==> src/rtl/ipm2t_hssthp_rst_pkg.sv <==
// Shared encodings for the HSSTHP reset/retry controller: FSM states and
// the level presented on wtchdg_in when the link is up.
package ipm2t_hssthp_rst_pkg;

    typedef enum logic [2:0] {
        IDLE       = 3'd0,
        RST_ASSERT = 3'd1,
        WAIT_LOCK  = 3'd2,
        LOCKED     = 3'd3,
        FAIL       = 3'd4
    } state_t;

    // Watchdog runs with ACTIVE_HIGH=0; a high wtchdg_in stops it once locked.
    localparam logic WTCHDG_IN_DONE = 1'b1;
    localparam logic WTCHDG_IN_IDLE = ~WTCHDG_IN_DONE;

endpackage

==> src/rtl/ipm2t_hssthp_rst_lock_filter.sv <==
// Consecutive-high lock qualifier. With IPM2T_HSSTHP_RETRY_LOCK_SYNC_EN defined,
// lock_in first passes a 2-flop synchronizer; lock_sync exposes the filtered-path lock.
module ipm2t_hssthp_rst_lock_filter #(
    parameter int LOCK_STABLE = 128
) (
    input  logic clk,
    input  logic rst,
    input  logic clr,
    input  logic lock_in,
    output logic stable,
    output logic lock_sync
);

    localparam int CW = $clog2(LOCK_STABLE + 1);
    localparam logic [CW-1:0] CNT_MAX  = CW'(LOCK_STABLE);
    localparam logic [CW-1:0] CNT_LAST = CW'(LOCK_STABLE - 1);

    logic          lock_q;
    logic [CW-1:0] cnt_reg;
    logic [CW-1:0] cnt_next;

`ifdef IPM2T_HSSTHP_RETRY_LOCK_SYNC_EN
    logic [1:0] sync_reg;

    always_ff @(posedge clk or posedge rst) begin
        if (rst) begin
            sync_reg <= 2'b00;
        end else begin
            sync_reg <= {sync_reg[0], lock_in};
        end
    end

    assign lock_q = sync_reg[1];
`else
    assign lock_q = lock_in;
`endif

    always_comb begin
        cnt_next = cnt_reg;
        if (clr || !lock_q) begin
            cnt_next = '0;
        end else if (cnt_reg != CNT_MAX) begin
            cnt_next = cnt_reg + 1'b1;
        end
    end

    always_ff @(posedge clk or posedge rst) begin
        if (rst) begin
            cnt_reg <= '0;
        end else begin
            cnt_reg <= cnt_next;
        end
    end

    // Fires in the cycle that supplies the LOCK_STABLE-th consecutive high sample.
    assign stable    = !clr && lock_q && (cnt_reg == CNT_LAST);
    assign lock_sync = lock_q;

endmodule

==> src/rtl/ipm2t_hssthp_rst_retry_ctrl.sv <==
// HSSTHP reset sequencer with watchdog-driven bounded retry.
// Optional macro IPM2T_HSSTHP_RETRY_LOCK_SYNC_EN adds a lock_in synchronizer.
module ipm2t_hssthp_rst_retry_ctrl
    import ipm2t_hssthp_rst_pkg::*;
#(
    parameter int RST_LEN     = 64,
    parameter int LOCK_STABLE = 128,
    parameter int MAX_RETRY   = 3,
    parameter int RETRY_WIDTH = 4
) (
    input  logic                   clk,
    input  logic                   rst,
    input  logic                   lock_in,
    input  logic                   wtchdg_rst_n,
    input  logic                   retry_req,
    output logic                   pll_rst,
    output logic                   wtchdg_clr,
    output logic                   wtchdg_in,
    output logic                   done,
    output logic                   fail,
    output logic [RETRY_WIDTH-1:0] retry_cnt
);

    localparam int RCW = $clog2(RST_LEN);
    localparam logic [RCW-1:0]         RST_LAST   = RCW'(RST_LEN - 1);
    localparam logic [RETRY_WIDTH-1:0] RETRY_SAT  = '1;
    localparam logic [RETRY_WIDTH-1:0] RETRY_LAST = RETRY_WIDTH'(MAX_RETRY - 1);

    state_t                 state_reg, state_next;
    logic [RCW-1:0]         rst_cnt_reg, rst_cnt_next;
    logic [RETRY_WIDTH-1:0] retry_cnt_reg, retry_cnt_next;
    logic [RETRY_WIDTH-1:0] retry_inc;
    logic                   wdg_armed_reg, wdg_armed_next;
    logic                   pll_rst_reg, pll_rst_next;
    logic                   clr_reg, clr_next;
    logic                   in_reg, in_next;
    logic                   done_reg, done_next;
    logic                   fail_reg, fail_next;
    logic                   lock_stable;
    logic                   lock_q;
    logic                   timeout;

    ipm2t_hssthp_rst_lock_filter #(
        .LOCK_STABLE (LOCK_STABLE)
    ) u_lock_filter (
        .clk       (clk),
        .rst       (rst),
        .clr       (state_reg != WAIT_LOCK),
        .lock_in   (lock_in),
        .stable    (lock_stable),
        .lock_sync (lock_q)
    );

    // A timeout is only taken once per watchdog pulse: after counting one we
    // wait for wtchdg_rst_n to return high before accepting another.
    assign timeout   = !wtchdg_rst_n && wdg_armed_reg;
    assign retry_inc = (retry_cnt_reg == RETRY_SAT) ? retry_cnt_reg : retry_cnt_reg + 1'b1;

    always_comb begin
        state_next     = state_reg;
        rst_cnt_next   = rst_cnt_reg;
        retry_cnt_next = retry_cnt_reg;
        wdg_armed_next = wtchdg_rst_n ? 1'b1 : wdg_armed_reg;

        case (state_reg)
            IDLE: begin
                state_next   = RST_ASSERT;
                rst_cnt_next = '0;
            end
            RST_ASSERT: begin
                if (rst_cnt_reg == RST_LAST) begin
                    state_next   = WAIT_LOCK;
                    rst_cnt_next = '0;
                end else begin
                    rst_cnt_next = rst_cnt_reg + 1'b1;
                end
            end
            WAIT_LOCK: begin
                if (lock_stable) begin
                    state_next = LOCKED;
                end else if (timeout) begin
                    retry_cnt_next = retry_inc;
                    wdg_armed_next = 1'b0;
                    rst_cnt_next   = '0;
                    state_next     = (retry_cnt_reg == RETRY_LAST) ? FAIL : RST_ASSERT;
                end
            end
            LOCKED: begin
                if (!lock_q) begin
                    state_next     = RST_ASSERT;
                    retry_cnt_next = '0;
                    rst_cnt_next   = '0;
                end
            end
            FAIL: begin
                if (retry_req) begin
                    state_next     = RST_ASSERT;
                    retry_cnt_next = '0;
                    rst_cnt_next   = '0;
                end
            end
            default: begin
                state_next = IDLE;
            end
        endcase

        // Outputs are decoded from the next state so they register on entry.
        pll_rst_next = (state_next == IDLE) || (state_next == RST_ASSERT) || (state_next == FAIL);
        clr_next     = pll_rst_next;
        in_next      = (state_next == LOCKED) ? WTCHDG_IN_DONE : WTCHDG_IN_IDLE;
        done_next    = (state_next == LOCKED);
        fail_next    = (state_next == FAIL);
    end

    always_ff @(posedge clk or posedge rst) begin
        if (rst) begin
            state_reg     <= IDLE;
            rst_cnt_reg   <= '0;
            retry_cnt_reg <= '0;
            wdg_armed_reg <= 1'b1;
            pll_rst_reg   <= 1'b1;
            clr_reg       <= 1'b1;
            in_reg        <= WTCHDG_IN_IDLE;
            done_reg      <= 1'b0;
            fail_reg      <= 1'b0;
        end else begin
            state_reg     <= state_next;
            rst_cnt_reg   <= rst_cnt_next;
            retry_cnt_reg <= retry_cnt_next;
            wdg_armed_reg <= wdg_armed_next;
            pll_rst_reg   <= pll_rst_next;
            clr_reg       <= clr_next;
            in_reg        <= in_next;
            done_reg      <= done_next;
            fail_reg      <= fail_next;
        end
    end

    assign pll_rst    = pll_rst_reg;
    assign wtchdg_clr = clr_reg;
    assign wtchdg_in  = in_reg;
    assign done       = done_reg;
    assign fail       = fail_reg;
    assign retry_cnt  = retry_cnt_reg;

endmodule

==> config.mk <==
export PLATFORM = asap7
export DESIGN_NAME = ipm2t_hssthp_rst_retry_ctrl
export DESIGN_NICKNAME = d
export VERILOG_FILES = /design/src/rtl/ipm2t_hssthp_rst_pkg.sv /design/src/rtl/ipm2t_hssthp_rst_lock_filter.sv /design/src/rtl/ipm2t_hssthp_rst_retry_ctrl.sv
export SDC_FILE = /design/constraint.sdc
export NUM_CORES = 1
export LEC_CHECK = 0
export BUFFER_PORTS_ARGS = -buffer_cell BUFx2_ASAP7_75t_R
export CAP_MARGIN = 20
export CORE_UTILIZATION = 61
export CORNER = BC
export CTS_BUF_LIST = BUFx2_ASAP7_75t_R
export DETAILED_ROUTE_END_ITERATION = 16
export PLACE_DENSITY = 0.83
export REMOVE_ABC_BUFFERS = 1
export SLEW_MARGIN = 20
export SYNTH_ARGS = -nofsm -noshare
export SYNTH_HDL_FRONTEND = slang
export SYNTH_SLANG_ARGS = --single-unit
==> constraint.sdc <==
# times in ps, capacitances in fF
create_clock -name clk -period 530 [get_ports clk]
set_input_delay 79.5 -clock clk [delete_from_list [all_inputs] [get_ports clk]]
set_output_delay 79.5 -clock clk [all_outputs]
set_load 1 [all_outputs]
==> asap7_excerpts/config.mk <==
# Some lines of asap7/config.mk
# A value set with ?= is a default, which the design's own settings replace.
export DONT_USE_CELLS          = *x1p*_ASAP7* *xp*_ASAP7*
export DONT_USE_CELLS          += SDF* ICG*
export IO_PLACER_H             ?= M4
export IO_PLACER_V             ?= M5
export MIN_ROUTING_LAYER       ?= M2
export MIN_CLK_ROUTING_LAYER   ?= M4
export MAX_ROUTING_LAYER       ?= M7
==> asap7_excerpts/tech.lef <==
# Some lines of asap7/lef/asap7_tech_1x_201209.lef
LAYER M1
  TYPE ROUTING ;
  DIRECTION VERTICAL ;
  PITCH 0.036 ;
  WIDTH 0.018 ;
END M1
LAYER M2
  TYPE ROUTING ;
  DIRECTION HORIZONTAL ;
  WIDTH 0.018 ;
  PITCH 0.045 0.036 ;
END M2
LAYER M3
  TYPE ROUTING ;
  DIRECTION VERTICAL ;
  PITCH 0.036 ;
  WIDTH 0.018 ;
END M3
LAYER M4
  TYPE ROUTING ;
  DIRECTION HORIZONTAL ;
  PITCH 0.048 ;
  WIDTH 0.024 ;
END M4
LAYER M5
  TYPE ROUTING ;
  DIRECTION VERTICAL ;
  PITCH 0.048 ;
  WIDTH 0.024 ;
END M5
LAYER M6
  TYPE ROUTING ;
  DIRECTION HORIZONTAL ;
  PITCH 0.064 ;
  WIDTH 0.032 ;
END M6
LAYER M7
  TYPE ROUTING ;
  DIRECTION VERTICAL ;
  PITCH 0.064 ;
  WIDTH 0.032 ;
  TYPE ROUTING ;
  DIRECTION VERTICAL ;
END M7
# Some lines of asap7/lef/asap7sc7p5t_28_R_1x_220121a.lef
SITE asap7sc7p5t
  CLASS CORE ;
  SIZE 0.054 BY 0.270 ;
END asap7sc7p5t
==> asap7_excerpts/setRC.tcl <==
# Some lines of asap7/setRC.tcl
# Resistance in kohm and capacitance in fF, per um of wire. Final timing uses extracted values instead.
set_layer_rc -layer M2 -resistance 4.62311E-02 -capacitance 1.84542E-01
set_layer_rc -layer M3 -resistance 3.63251E-02 -capacitance 1.53955E-01
set_layer_rc -layer M4 -resistance 2.03083E-02 -capacitance 1.89434E-01
set_layer_rc -layer M5 -resistance 1.93005E-02 -capacitance 1.71593E-01
set_layer_rc -layer M6 -resistance 1.18619E-02 -capacitance 1.76146E-01
set_layer_rc -layer M7 -resistance 1.25311E-02 -capacitance 1.47030E-01
set_wire_rc -signal -resistance 3.23151E-02 -capacitance 1.73323E-01
set_wire_rc -clock -resistance 5.13971E-02 -capacitance 1.44549E-01
==> asap7_excerpts/cells.lib <==
/* Parts of the Liberty data used for synthesis and timing (excerpt, values as in the source).
   Cells: for some kinds of gate, the type with the most total area after synthesis (run 1). Some
   cells of the worst setup path after layout (run 1) are included. Delay tables are given for some
   arcs of that path. The other tables are samples, cut to their first index points. All files have
   the units and conditions of the first. Other cells, attributes and tables are omitted. */
/* asap7/lib/NLDM/asap7sc7p5t_AO_RVT_FF_nldm_211120.lib.gz */
library (asap7sc7p5t_AO_RVT_FF_nldm_211120) {
  delay_model : table_lookup;
  capacitive_load_unit (1,ff);
  leakage_power_unit : "1pW";
  time_unit : "1ps";
  voltage_unit : "1V";
  nom_temperature : 0;
  nom_voltage : 0.77;
  operating_conditions (PVT_0P77V_0C) {
    process : 1;
    temperature : 0;
    voltage : 0.77;
  }
  power_lut_template (power_template_7x7_x1) {
    variable_1 : input_transition_time;
    variable_2 : total_output_net_capacitance;
  }
  cell (AO21x1_ASAP7_75t_R) {
    area : 0.08748;
    leakage_power () {
      value : 82.0151;
    }
    pin (Y) {
      direction : output;
      function : "(A1 * A2) + (B)";
      internal_power () {
        related_pin : "B";
        when : "(!A1 * !A2)";
        rise_power (power_template_7x7_x1) {
          index_1 ("5, 10");
          index_2 ("0.72, 1.44, 2.88");
          values ( \
            "0.124563, 0.130423, 0.135505", \
            "0.118582, 0.123404, 0.128664" \
          );
        }
      }
    }
    pin (A1) {
      direction : input;
      capacitance : 0.620008;
      rise_capacitance : 0.620008;
      fall_capacitance : 0.611597;
    }
    pin (A2) {
      direction : input;
      capacitance : 0.634173;
      rise_capacitance : 0.634173;
      fall_capacitance : 0.634001;
    }
    pin (B) {
      direction : input;
      capacitance : 0.634463;
      rise_capacitance : 0.626818;
      fall_capacitance : 0.634463;
    }
  }
}
/* asap7/lib/NLDM/asap7sc7p5t_INVBUF_RVT_FF_nldm_220122.lib.gz */
library (asap7sc7p5t_INVBUF_RVT_FF_nldm_211120) {
  lu_table_template (delay_template_7x7_x1) {
    variable_1 : input_net_transition;
    variable_2 : total_output_net_capacitance;
  }
  cell (BUFx2_ASAP7_75t_R) {
    area : 0.0729;
    pin (Y) {
      direction : output;
      function : "A";
      timing () {
        related_pin : "A";
        timing_sense : positive_unate;
        timing_type : combinational;
        cell_rise (delay_template_7x7_x1) {
          index_1 ("5, 10, 20, 40, 80, 160, 320");
          index_2 ("1.44, 2.88, 5.76, 11.52, 23.04, 46.08, 92.16");
          values ( \
            "12.833, 15.1458, 19.2469, 27.0069, 42.2618, 72.6543, 133.354", \
            "14.375, 16.6819, 20.7855, 28.5441, 43.7948, 74.1835, 134.892", \
            "17.1077, 19.4002, 23.4934, 31.2509, 46.5124, 76.8973, 137.61", \
            "20.8177, 23.184, 27.2907, 35.1222, 50.3904, 80.7705, 141.482", \
            "25.6039, 28.1015, 32.3042, 40.0777, 55.4388, 85.8452, 146.558", \
            "31.6728, 34.398, 38.8072, 46.5747, 61.8341, 92.0182, 152.527", \
            "38.4882, 41.6179, 46.4592, 54.3858, 69.8277, 100.137, 160.306" \
          );
        }
      }
    }
    pin (A) {
      direction : input;
      capacitance : 0.577042;
      rise_capacitance : 0.577042;
      fall_capacitance : 0.576706;
    }
  }
  cell (INVx1_ASAP7_75t_R) {
    area : 0.04374;
    leakage_power () {
      value : 32.6162;
    }
    pin (Y) {
      direction : output;
      function : "!A";
    }
    pin (A) {
      direction : input;
      capacitance : 0.683716;
      rise_capacitance : 0.683678;
      fall_capacitance : 0.683716;
    }
  }
}
/* asap7/lib/NLDM/asap7sc7p5t_SIMPLE_RVT_FF_nldm_211120.lib.gz */
library (asap7sc7p5t_SIMPLE_RVT_FF_nldm_250407) {
  cell (AND3x1_ASAP7_75t_R) {
    area : 0.08748;
    cell_leakage_power : 64.4823;
    leakage_power () {
      value : 64.4823;
    }
    pin (Y) {
      direction : output;
      function : "(A * B * C)";
    }
    pin (A) {
      direction : input;
      capacitance : 0.653322;
      rise_capacitance : 0.652422;
      fall_capacitance : 0.653322;
    }
    pin (B) {
      direction : input;
      capacitance : 0.612447;
      rise_capacitance : 0.612447;
      fall_capacitance : 0.601276;
    }
    pin (C) {
      direction : input;
      capacitance : 0.645417;
      rise_capacitance : 0.645417;
      fall_capacitance : 0.633478;
    }
  }
  cell (OR3x1_ASAP7_75t_R) {
    area : 0.08748;
    cell_leakage_power : 72.8067;
    leakage_power () {
      value : 72.8067;
    }
    pin (Y) {
      direction : output;
      function : "(A) + (B) + (C)";
    }
    pin (A) {
      direction : input;
      capacitance : 0.653695;
      rise_capacitance : 0.653695;
      fall_capacitance : 0.652467;
    }
    pin (B) {
      direction : input;
      capacitance : 0.613187;
      rise_capacitance : 0.60146;
      fall_capacitance : 0.613187;
    }
    pin (C) {
      direction : input;
      capacitance : 0.646268;
      rise_capacitance : 0.633163;
      fall_capacitance : 0.646268;
    }
  }
}
/* asap7/lib/NLDM/asap7sc7p5t_SEQ_RVT_FF_nldm_220123.lib */
library (asap7sc7p5t_SEQ_RVT_FF_nldm_220123) {
  lu_table_template (delay_template_7x7) {
    variable_1 : input_net_transition;
    variable_2 : total_output_net_capacitance;
  }
  power_lut_template (passive_power_template_7x1) {
    variable_1 : input_transition_time;
  }
  cell (DFFASRHQNx1_ASAP7_75t_R) {
    area : 0.37908;
    leakage_power () {
      value : 190.671;
    }
    pin (QN) {
      direction : output;
      function : "IQN";
      timing () {
        related_pin : "CLK";
        timing_sense : non_unate;
        timing_type : rising_edge;
        cell_fall (delay_template_7x7) {
          index_1 ("5, 10, 20, 40, 80, 160, 320");
          index_2 ("0.72, 1.44, 2.88, 5.76, 11.52, 23.04, 46.08");
          values ( \
            "36.5224, 40.4407, 46.7566, 56.3899, 71.9257, 99.6584, 153.253", \
            "38.0546, 41.9779, 48.2945, 57.9249, 73.4601, 101.169, 154.744", \
            "40.8568, 44.7739, 51.0991, 60.73, 76.2625, 103.966, 157.508", \
            "45.0069, 48.9207, 55.2367, 64.8754, 80.4174, 108.155, 161.747", \
            "50.5199, 54.4289, 60.7485, 70.3828, 85.9414, 113.695, 167.257", \
            "57.7569, 61.6462, 67.9493, 77.5765, 93.1119, 120.851, 174.49", \
            "66.8251, 70.6945, 76.9778, 86.5942, 102.135, 129.85, 183.41" \
          );
        }
      }
    }
    pin (CLK) {
      direction : input;
      capacitance : 0.503152;
      rise_capacitance : 0.503152;
      fall_capacitance : 0.502958;
      internal_power () {
        when : "(!D * !RESETN * !SETN * !QN)";
        rise_power (passive_power_template_7x1) {
          index_1 ("5, 10");
          values ( \
            "0.3345, 0.32966" \
          );
        }
      }
    }
    pin (D) {
      direction : input;
      capacitance : 0.623429;
      rise_capacitance : 0.623429;
      fall_capacitance : 0.620511;
    }
    pin (RESETN) {
      direction : input;
      capacitance : 0.802909;
      rise_capacitance : 0.802909;
      fall_capacitance : 0.800303;
    }
    pin (SETN) {
      direction : input;
      capacitance : 1.16446;
      rise_capacitance : 1.16211;
      fall_capacitance : 1.16446;
    }
    ff (IQN,IQNN) {
      clear : "!SETN";
      clocked_on : "CLK";
      next_state : "!D";
      preset : "!RESETN";
    }
  }
}
Yosys cells after proc, flatten, opt, wreduce, memory -nomap -nowiden
Cells that the tools add are included.
W data, S select, Z words.
{"block": "word_totals", "ff_bits": 26, "inputBits": 5, "output_inout_bits": 9}
{"block": "op_classes", "add_sub_neg": 3, "eq_ne": 18, "mux": 26, "n_reduce_logical": 16}
{"cell": "$mux W6", "count": 5}
{"cell": "$pmux W6 S5", "count": 1}
{"cell": "$mux W4", "count": 5}
{"cell": "$mux W3", "count": 6}
{"cell": "$mux W8", "count": 2}
{"cell": "$pmux W3 S5", "count": 1}
{"cell": "$pmux W4 S3", "count": 1}
{"cell": "$ne A2 B2 Y1 const B", "count": 5}
{"cell": "$eq A3 B2 Y1 const B", "count": 3}
{"cell": "$add A8 B1 Y8 const B", "count": 1}
{"cell": "$eq A8 B7 Y1 const B", "count": 1}
{"cell": "$ne A8 B8 Y1 const B", "count": 1}
{"cell": "$add A6 B1 Y6 const B", "count": 1}
{"cell": "$eq A3 B1 Y1 const B", "count": 2}
{"cell": "$eq A3 B3 Y1 const B", "count": 2}
{"cell": "$eq A6 B6 Y1 const B", "count": 1}
{"cell": "$logic_not A3 Y1", "count": 2}
{"cell": "$reduce_and A6 Y1", "count": 1}
{"cell": "$mux W1", "count": 5}
{"cell": "$reduce_and A5 Y1", "count": 1}
{"cell": "$reduce_bool A5 Y1", "count": 1}
{"cell": "$add A4 B1 Y4 const B", "count": 1}
{"cell": "$eq A4 B2 Y1 const B", "count": 1}
{"cell": "$eq A4 B4 Y1 const B", "count": 1}
{"cell": "other kinds (6)", "count": 12}

Longest topological paths before layout
Gate-level depths: netlist (run 1).
{"block": "depth", "ltp_word": 9, "mapped_depth": 6, "ltp_nobuf": 5}

By module
A second synthesis (run 1) with hierarchy kept.
{"block": "unflattened", "cells_unflattened": 146, "hier_area_um2": 20.150}
{"module": "ipm2t_hssthp_rst_retry_ctrl", "n_inst": 1, "cells_per_inst": 106, "area_per_inst_um2": 14.113, "seq_area_each_um2": 6.065}
{"module": "ipm2t_hssthp_rst_lock_filter", "n_inst": 1, "cells_per_inst": 40, "area_per_inst_um2": 6.036, "seq_area_each_um2": 3.033}

Worst setup path before layout (run 1)
OpenSTA, ideal clock, no wires.
{"block": "synth_path", "path_kind": "input to register", "from": "in lock_in", "to": "reg retry_cnt_reg[1], in the netlist retry_cnt[1]", "setup_ps": 14.9, "arrival_time_ps": 183.2, "required_time_ps": 515.1, "slack_ps": 331.8, "cell_stages": 5, "cell_sequence": "AND4x1 -> AO32x1 -> BUFx6f -> OR3x1 -> AO32x1"}
{"block": "synth_via", "elab_chain_len": 4, "word_cells_on_any_way": 5, "classes_between": "eq/ne (2); reduce/logical (3)"}
{"element": "start: declaration", "line": "ipm2t_hssthp_rst_retry_ctrl.sv:13", "text": "input logic lock_in,"}
{"element": "$logic_and A1 B1 Y1 (2 in series)", "line": "ipm2t_hssthp_rst_lock_filter.sv:56", "text": "assign stable = !clr && lock_q && (cnt_reg == CNT_LAST);"}
{"element": "$ne A2 B2 Y1 (no source line)"}
{"element": "$reduce_and A6 Y1 (no source line) (*)"}
{"element": "end signal: assignment", "line": "ipm2t_hssthp_rst_retry_ctrl.sv:129", "text": "retry_cnt_reg <= retry_cnt_next;"}
{"element": "end: declaration", "line": "ipm2t_hssthp_rst_retry_ctrl.sv:31", "text": "logic [RETRY_WIDTH-1:0] retry_cnt_reg, retry_cnt_next;"}
Every way passes the cells marked *; elsewhere a longest branch is shown, timed or not.
A chain may end at the register's enable or synchronous reset.

Worst setup path after layout (run 1)
{"block": "layout_path", "from": "reg fail_reg, in the netlist fail", "to": "out fail"}
{"element": "start: declaration", "line": "ipm2t_hssthp_rst_retry_ctrl.sv:38", "text": "logic fail_reg, fail_next;"}
{"element": "start signal: assignment", "line": "ipm2t_hssthp_rst_retry_ctrl.sv:135", "text": "fail_reg <= fail_next;"}
{"element": "end: declaration", "line": "ipm2t_hssthp_rst_retry_ctrl.sv:20", "text": "output logic fail,"}
No word-level cell between the ends.

Cells and area after synthesis (run 1), for the excerpt's cell types
{"cell_type": "DFFASRHQNx1", "count": 24, "area_um2": 9.098}
{"cell_type": "AO21x1", "count": 13, "area_um2": 1.137}
{"cell_type": "AND3x1", "count": 12, "area_um2": 1.050}
{"cell_type": "INVx1", "count": 20, "area_um2": 0.875}
{"cell_type": "OR3x1", "count": 9, "area_um2": 0.787}
{"cell_type": "BUFx2", "count": 3, "area_um2": 0.219}
{"cell_type": "other types (23)", "count": 59, "area_um2": 6.386}
{"cell_type": "all cells", "count": 140, "area_um2": 19.552}

Cell delays on the worst setup path of the routed design (run 1)
Loads are pin plus wire capacitance. Wire resistance can move a delay away from a plain table lookup.
{"block": "layout_path_start", "path_kind": "register to output", "launch_clk_at_ps": 36.2}
{"cell_type": "DFFASRHQNx1", "pins": "CLK to QN", "edges": "rise to fall", "input_wire_delay_ps": 0.0, "in_slew_ps": 30.9, "fanout": 8, "load_cap_fF": 7.03, "cell_delay_ps": 66.0}
{"cell_type": "INVx2", "pins": "A to Y", "edges": "fall to rise", "input_wire_delay_ps": 0.3, "in_slew_ps": 48.5, "fanout": 5, "load_cap_fF": 3.92, "cell_delay_ps": 18.4}
{"cell_type": "BUFx2", "pins": "A to Y", "edges": "rise to rise", "input_wire_delay_ps": 0.1, "in_slew_ps": 23.3, "fanout": 1, "load_cap_fF": 1.12, "cell_delay_ps": 17.2}
{"block": "layout_capture", "arrival_time_ps": 138.2, "required_time_ps": 450.5, "slack_ps": 312.3}

==> results of run 1 <==
## layout make-up
cell class,count,area (um^2),share of cell area
flip-flops and latches,24,9.10,0.404
clock inverters,1,0.0729,0.00324
clock buffers,3,0.219,0.00972
repair buffers,13,0.948,0.0421
tie cells,24,1.05,0.0466
inverters,21,0.933,0.0415
well taps,40,1.17,0.0518
multi-input cells,89,9.03,0.401
## power breakdown
group,switching [mW],total [mW],leakage [nW],internal [mW]
Clock,0.0211,0.0300,0.179,0.00889
Sequential,0.0102,0.0698,2.56,0.0596
Combinational,0.0196,0.0401,7.96,0.0205
Total,0.0509,0.140,10.7,0.0890
## worst max-delay path: stages, from the launching register on
cell and delay (ps):
DFFASRHQNx1 66, INVx2 18, BUFx2 17
## Yosys cell counts
library cell	count	area, um^2
DFFASRHQNx1	24	9.10
INVx1	20	0.875
AO21x1	13	1.14
AND3x1	12	1.05
AND2x2	10	0.875
OR3x1	9	0.787
OR2x2	6	0.525
AO32x1	5	0.583
AND4x1	4	0.408
NAND2x1	4	0.350
AOI21x1	3	0.350
BUFx2	3	0.219
NOR2x1	3	0.262
OA21x2	3	0.306
OAI21x1	3	0.350
AND5x1	2	0.233
AO221x1	2	0.292
OR4x1	2	0.204
XOR2x2	2	0.321
BUFx3	1	0.0875
BUFx6f	1	0.146
INVx2	1	0.0583
NOR2x2	1	0.146
NOR3x2	1	0.292
OA211x2	1	0.117
OAI22x1	1	0.146
OR5x2	1	0.131
TIEHIx1	1	0.0437
XNOR2x2	1	0.160
## final timing paths
path | from | end | slack (ps) | cells past startpoint
max | fail | fail | 312 | 2
min | retry_req | fail | 49 | 2
max reg2reg | u_lock_filter.cnt_reg[0] | retry_cnt[0] | 319 | 5
min reg2reg | u_lock_filter.cnt_reg[4] | u_lock_filter.cnt_reg[4] | 52 | 2
max in group asynchronous | rst | wdg_armed_reg | 402 | 2
min in group asynchronous | rst | rst_cnt_reg[3] | 75 | 2
## routing by layer
metal	vias to the layer above	global-route usage
M1	527	-
M3	68	0.155
M5	0	0.0159
M7	-	0
M6	0	0
M2	774	0.143
M4	11	0.0184
## stage by stage
| stage | utilization | instances | setup slack [ps] | area [um^2] |
|---|---|---|---|---|
| after floorplan | - | 158 | 327 | 20.1 |
| after global placement | 0.733 | 211 | 307 | 22.2 |
| after detailed placement | 0.733 | 211 | 305 | 22.2 |
| after CTS | 0.742 | 215 | 314 | 22.5 |
| after global routing | 0.742 | 215 | 309 | 22.5 |
| final | 0.742 | 215 | 312 | 22.5 |
## cell usage in the layout (no fill, tap or decap), types with 3 or more instances in the layout
cell type     n
OA21x2        3
NAND2x1       4
AND3x1       12
OR3x1         9
NOR2x1        3
BUFx2        16
AO21x1       13
DFFASRHQNx1  24
INVx1        20
OR2x2         6
TIEHIx1      24
AO32x1        5
AND2x2       10
AND4x1        4
OAI21x1       3
AOI21x1       3
## cell families after synthesis
logic type / share of synthesized area
AOI/OAI and AO/OA: 0.168
xor gates and xnor gates: 0.0246
buffers and inverters: 0.0708
DFF: 0.465
other: 0.00224
and+or+nand+nor: 0.269
==> impl_metrics.csv, run 1 <==
group,metric,value,unit
status,status,"finished, final reports clean",
placement,io_buffers,13,
detailed_routing,wl,313,um
detailed_routing,drt.antenna.violating_nets,0,
timing,drv_slew,0,
global_routing,grt_pass1_vias,1270,
detailed_routing,wl_m4,28,um
timing,setup_viol,0,
clocking,clk_pin_slew,31,ps
timing,finClkSkew,3.29,ps
detailed_routing,drc,0,
layout,area_growth,15.1,%
power_and_ir_drop,p_leak,10.7,nW
floorplanning,fp.dieW,7.66,um
global_routing,grt_usage,0.0686,
detailed_routing,dr.pass1.iters,2,
detailed_routing,wl_m3,168,um
detailed_routing,wire_per_inst,1.46,um
layout,largest_reg_flops,8,
placement,gp_congestion,0.534,
hold_path,hp-class,"input port to register",
timing,hold_viol_final,0,
timing,timing.hold.ws,49.2,ps
clocking,cts-resized-gates,0,
worst_setup_path,critPathArrivalTime,138,ps
detailed_routing,drt_first_iter_violations,8,
logic_synthesis,ys_seq_elements,24,
timing,rsz0062_at_grt,"no",
clocking,clockRootBuffer,"BUFx2",
timing,fin_crit_sh,0.411,
floorplanning,die-area,58.7,um^2
logic_synthesis,syn_inst,140,
logic_synthesis,ys_warn_count,1,
logic_synthesis,avgSynthCellArea,0.140,um^2
clocking,cts_tree,"done",
layout,num_antenna_cells,0,
worst_setup_path,critical_path.startpoint_type,"register",
clocking,htree_num_levels,1,
floorplanning,core,30.3,um^2
detailed_routing,routed_via_density,6.42,
clocking,postCtsSetupBuffers,0,
power_and_ir_drop,p_total,0.140,mW
worst_setup_path,cp_max_fo,8,
run,maxCapViolCount,0,
floorplanning,die_height,7.66,um
placement,dp_hpwl,253,um
floorplanning,rows,20,
global_routing,gr-total-overflow,0,
clocking,cts.hold.buffers_added,0,
clocking,clock_latency,36,ps
power_and_ir_drop,power.density,6220,nW/um^2
timing,max_clock_freq,4.59,GHz
worst_setup_path,cp.required,451,ps
clocking,clockBufferDepth,2,
layout,fill_cells,170,
timing,max_slew.worst_pin.slew,145,ps
detailed_routing,wl_m2,107,um
detailed_routing,highest_layer,"M5",
timing,period_minus_slack,218,ps
timing,final.setup.tns,0,ps
global_routing,grt_max_degree,25,
logic_synthesis,seq_area_frac_synth,0.465,
timing,max-slew-margin-rel,0.548,
logic_synthesis,ys_types,29,
power_and_ir_drop,ir_drop,0.00487,V
worst_setup_path,crit_type,"register to output port",
floorplanning,ios,14,
clocking,numCtsBuffers,3,
floorplanning,start_util,0.645,
worst_setup_path,endpoint_kind,"output port",
layout,drive_above_1_share,0.251,
detailed_routing,vias,1380,
layout,fin_nets,181,
global_routing,grt_pass1_wl,542,um
clocking,cts_sinks,24,
logic_synthesis,synth_area,19.6,um^2
No activity file was read; power rests on OpenSTA's default activity.
==> run 2: changes to the inputs <==
--- a/config.mk
+++ b/config.mk
@@ -7,11 +7,11 @@
 export LEC_CHECK = 0
 export BUFFER_PORTS_ARGS = -buffer_cell BUFx2_ASAP7_75t_R
 export CAP_MARGIN = 20
-export CORE_UTILIZATION = 61
+export CORE_UTILIZATION = 55
 export CORNER = BC
 export CTS_BUF_LIST = BUFx2_ASAP7_75t_R
 export DETAILED_ROUTE_END_ITERATION = 16
-export PLACE_DENSITY = 0.83
+export PLACE_DENSITY = 0.79
 export REMOVE_ABC_BUFFERS = 1
 export SLEW_MARGIN = 20
 export SYNTH_ARGS = -nofsm -noshare
==> constraint.sdc (replaced) <==
# times in ps, capacitances in fF
create_clock -name clk -period 194 [get_ports clk]
set_input_delay 29.1 -clock clk [delete_from_list [all_inputs] [get_ports clk]]
set_output_delay 29.1 -clock clk [all_outputs]
set_load 1 [all_outputs]
==> impl_metrics.csv, run 2 (synthesis results as in run 1) <==
group,metric,value,unit
timing,setup_viol,0,
hold_path,hp-class,"input port to asynchronous set/reset pin",
worst_setup_path,worst_r2r_endpoint,"retry_cnt[1]",
layout,fin_util,0.705,
worst_setup_path,critPathTopFamily,"simple AND/OR/NAND/NOR gates",
global_routing,grt_usage,0.0703,
worst_setup_path,cp_max_fo,7,
timing,max_slew.worst_pin.slew,73.9,ps
worst_setup_path,rr_worst_depth,5,
floorplanning,start_util,0.586,
worst_setup_path,cp.buffers_inverters,0,
layout,num_antenna_cells,0,
clocking,clockBufferDepth,2,
status,status,"finished, final reports clean",
placement,dp_hpwl,263,um
worst_setup_path,critPathArrivalTime,211,ps
worst_setup_path,critical_path.startpoint_type,"register",
detailed_routing,wire_per_inst,1.42,um
timing,drv_slew,0,
worst_setup_path,cp.required,217,ps
clocking,clk_pin_slew,29,ps
detailed_routing,drc,0,
timing,rsz0062_at_grt,"no",
global_routing,grt_pass1_vias,1314,
worst_setup_path,r2r_slack,6,ps
floorplanning,die_height,7.96,um
placement,dpl.cell_count,223,
timing,setup_slack,6.39,ps
clocking,clockRootBuffer,"BUFx2",
timing,period_minus_slack,188,ps
timing,max_clock_freq,5.33,GHz
detailed_routing,wl_m4,34,um
clocking,numCtsBuffers,3,
placement,gp_congestion,0.495,
power_and_ir_drop,power.density,16300,nW/um^2
layout,area_growth,20.4,%
floorplanning,rows,21,
timing,fin_crit_sh,0.967,
layout,drive_above_1_share,0.301,
clocking,cts_sinks,24,
global_routing,grt_pass1_wl,551,um
floorplanning,core,33.4,um^2
clocking,htree_num_levels,1,
timing,final.setup.tns,0,ps
detailed_routing,dr.pass1.iters,4,
detailed_routing,wl,324,um
detailed_routing,drt.antenna.violating_nets,0,
detailed_routing,routed_via_density,6.15,
placement,io_buffers,13,
run,maxCapViolCount,0,
layout,finalNonFillerCells,228,
layout,largest_reg_flops,8,
clocking,clock_latency,37,ps
detailed_routing,highest_layer,"M5",
power_and_ir_drop,ir_drop,0.0110,V
layout,fin_nets,192,
timing,max-slew-margin-rel,0.769,
clocking,cts_tree,"done",
worst_setup_path,endpoint_kind,"register",
placement,dp_slack,5.92,ps
detailed_routing,wl_m2,104,um
worst_setup_path,max_stage_delay,47,ps
worst_setup_path,critPathSlowestCell,"DFFASRHQNx1",
worst_setup_path,crit_type,"register to register",
floorplanning,ios,14,
detailed_routing,vias,1403,
detailed_routing,wl_m3,174,um
timing,hold_viol_final,0,
power_and_ir_drop,p_leak,12.1,nW
detailed_routing,drt_first_iter_violations,10,
worst_setup_path,r2r_start,"u_lock_filter.cnt_reg[4]",
global_routing,gr-total-overflow,0,
worst_setup_path,crit_chain,"OR5x2 -> NOR3x2 -> AO32x2 -> OR3x1 -> AO32x1",
floorplanning,die-area,63.4,um^2
layout,final_cell_mix,"24 x DFFASRHQNx1, 24 x TIEHIx1, 20 x INVx1, 17 x BUFx2, 13 x AO21x1",
global_routing,grt_max_degree,15,
timing,finClkSkew,3.40,ps
floorplanning,fp.dieW,7.96,um
power_and_ir_drop,p_total,0.384,mW
==> run 2: changes by cell type in the layout (fill, tap and decap cells not counted), sizes merged <==
cell	change
BUF	+11
==> run 2: cell type report <==
cell class / count / area [um^2]
Tie cell: 24 / 1.05
Timing Repair Buffer: 24 / 1.90
Clock inverter: 1 / 0.0729
Multi-Input combinational cell: 89 / 9.04
Clock buffer: 3 / 0.219
Fill cell: 170 / 9.84
Sequential cell: 24 / 9.10
Tap cell: 42 / 1.22
Inverter: 21 / 0.933
==> run 2: worst max-delay path by stage <==
stage | startpoint | end | cells past startpoint
2_1_floorplan | u_lock_filter.cnt_reg[1] | retry_cnt[0] | 5
3_3_place_gp | u_lock_filter.cnt_reg[4] | retry_cnt[0] | 5
3_5_place_dp | u_lock_filter.cnt_reg[4] | retry_cnt[1] | 5
4_1_cts | u_lock_filter.cnt_reg[4] | retry_cnt[1] | 5
5_1_grt | u_lock_filter.cnt_reg[3] | rst_cnt_reg[1] | 5
6_report | u_lock_filter.cnt_reg[4] | retry_cnt[1] | 5
==> run 2: power breakdown <==
part	total, mW	switching, mW	internal (mW)
Combinational	0.114	0.0546	0.0592
Clock	0.0810	0.0568	0.0242
Sequential	0.189	0.0265	0.163
==> run 2: metal layers <==
layer	global-route usage	vias to the layer above
M7	0	-
M6	0	0
M5	0.0262	0
M4	0.0164	13
M3	0.154	93
M2	0.145	748
M1	-	549
==> run 2: through the flow <==
step                hold WS [ps]  area [um^2]
floorplan                   23.5         20.1
global placement            41.1         23.2
detailed placement          41.7         23.2
CTS                         1.91         23.5
global route                1.16         23.5
finish                      2.66         23.5
==> run 2: timing repair <==
action | in CTS | in global routing
gates resized for setup | 0 | 1
hold buffers | 1 | 0
endpoints found under the setup margin | 0 | 4
hold endpoints to repair | 1 | 0
setup buffers | 0 | 0
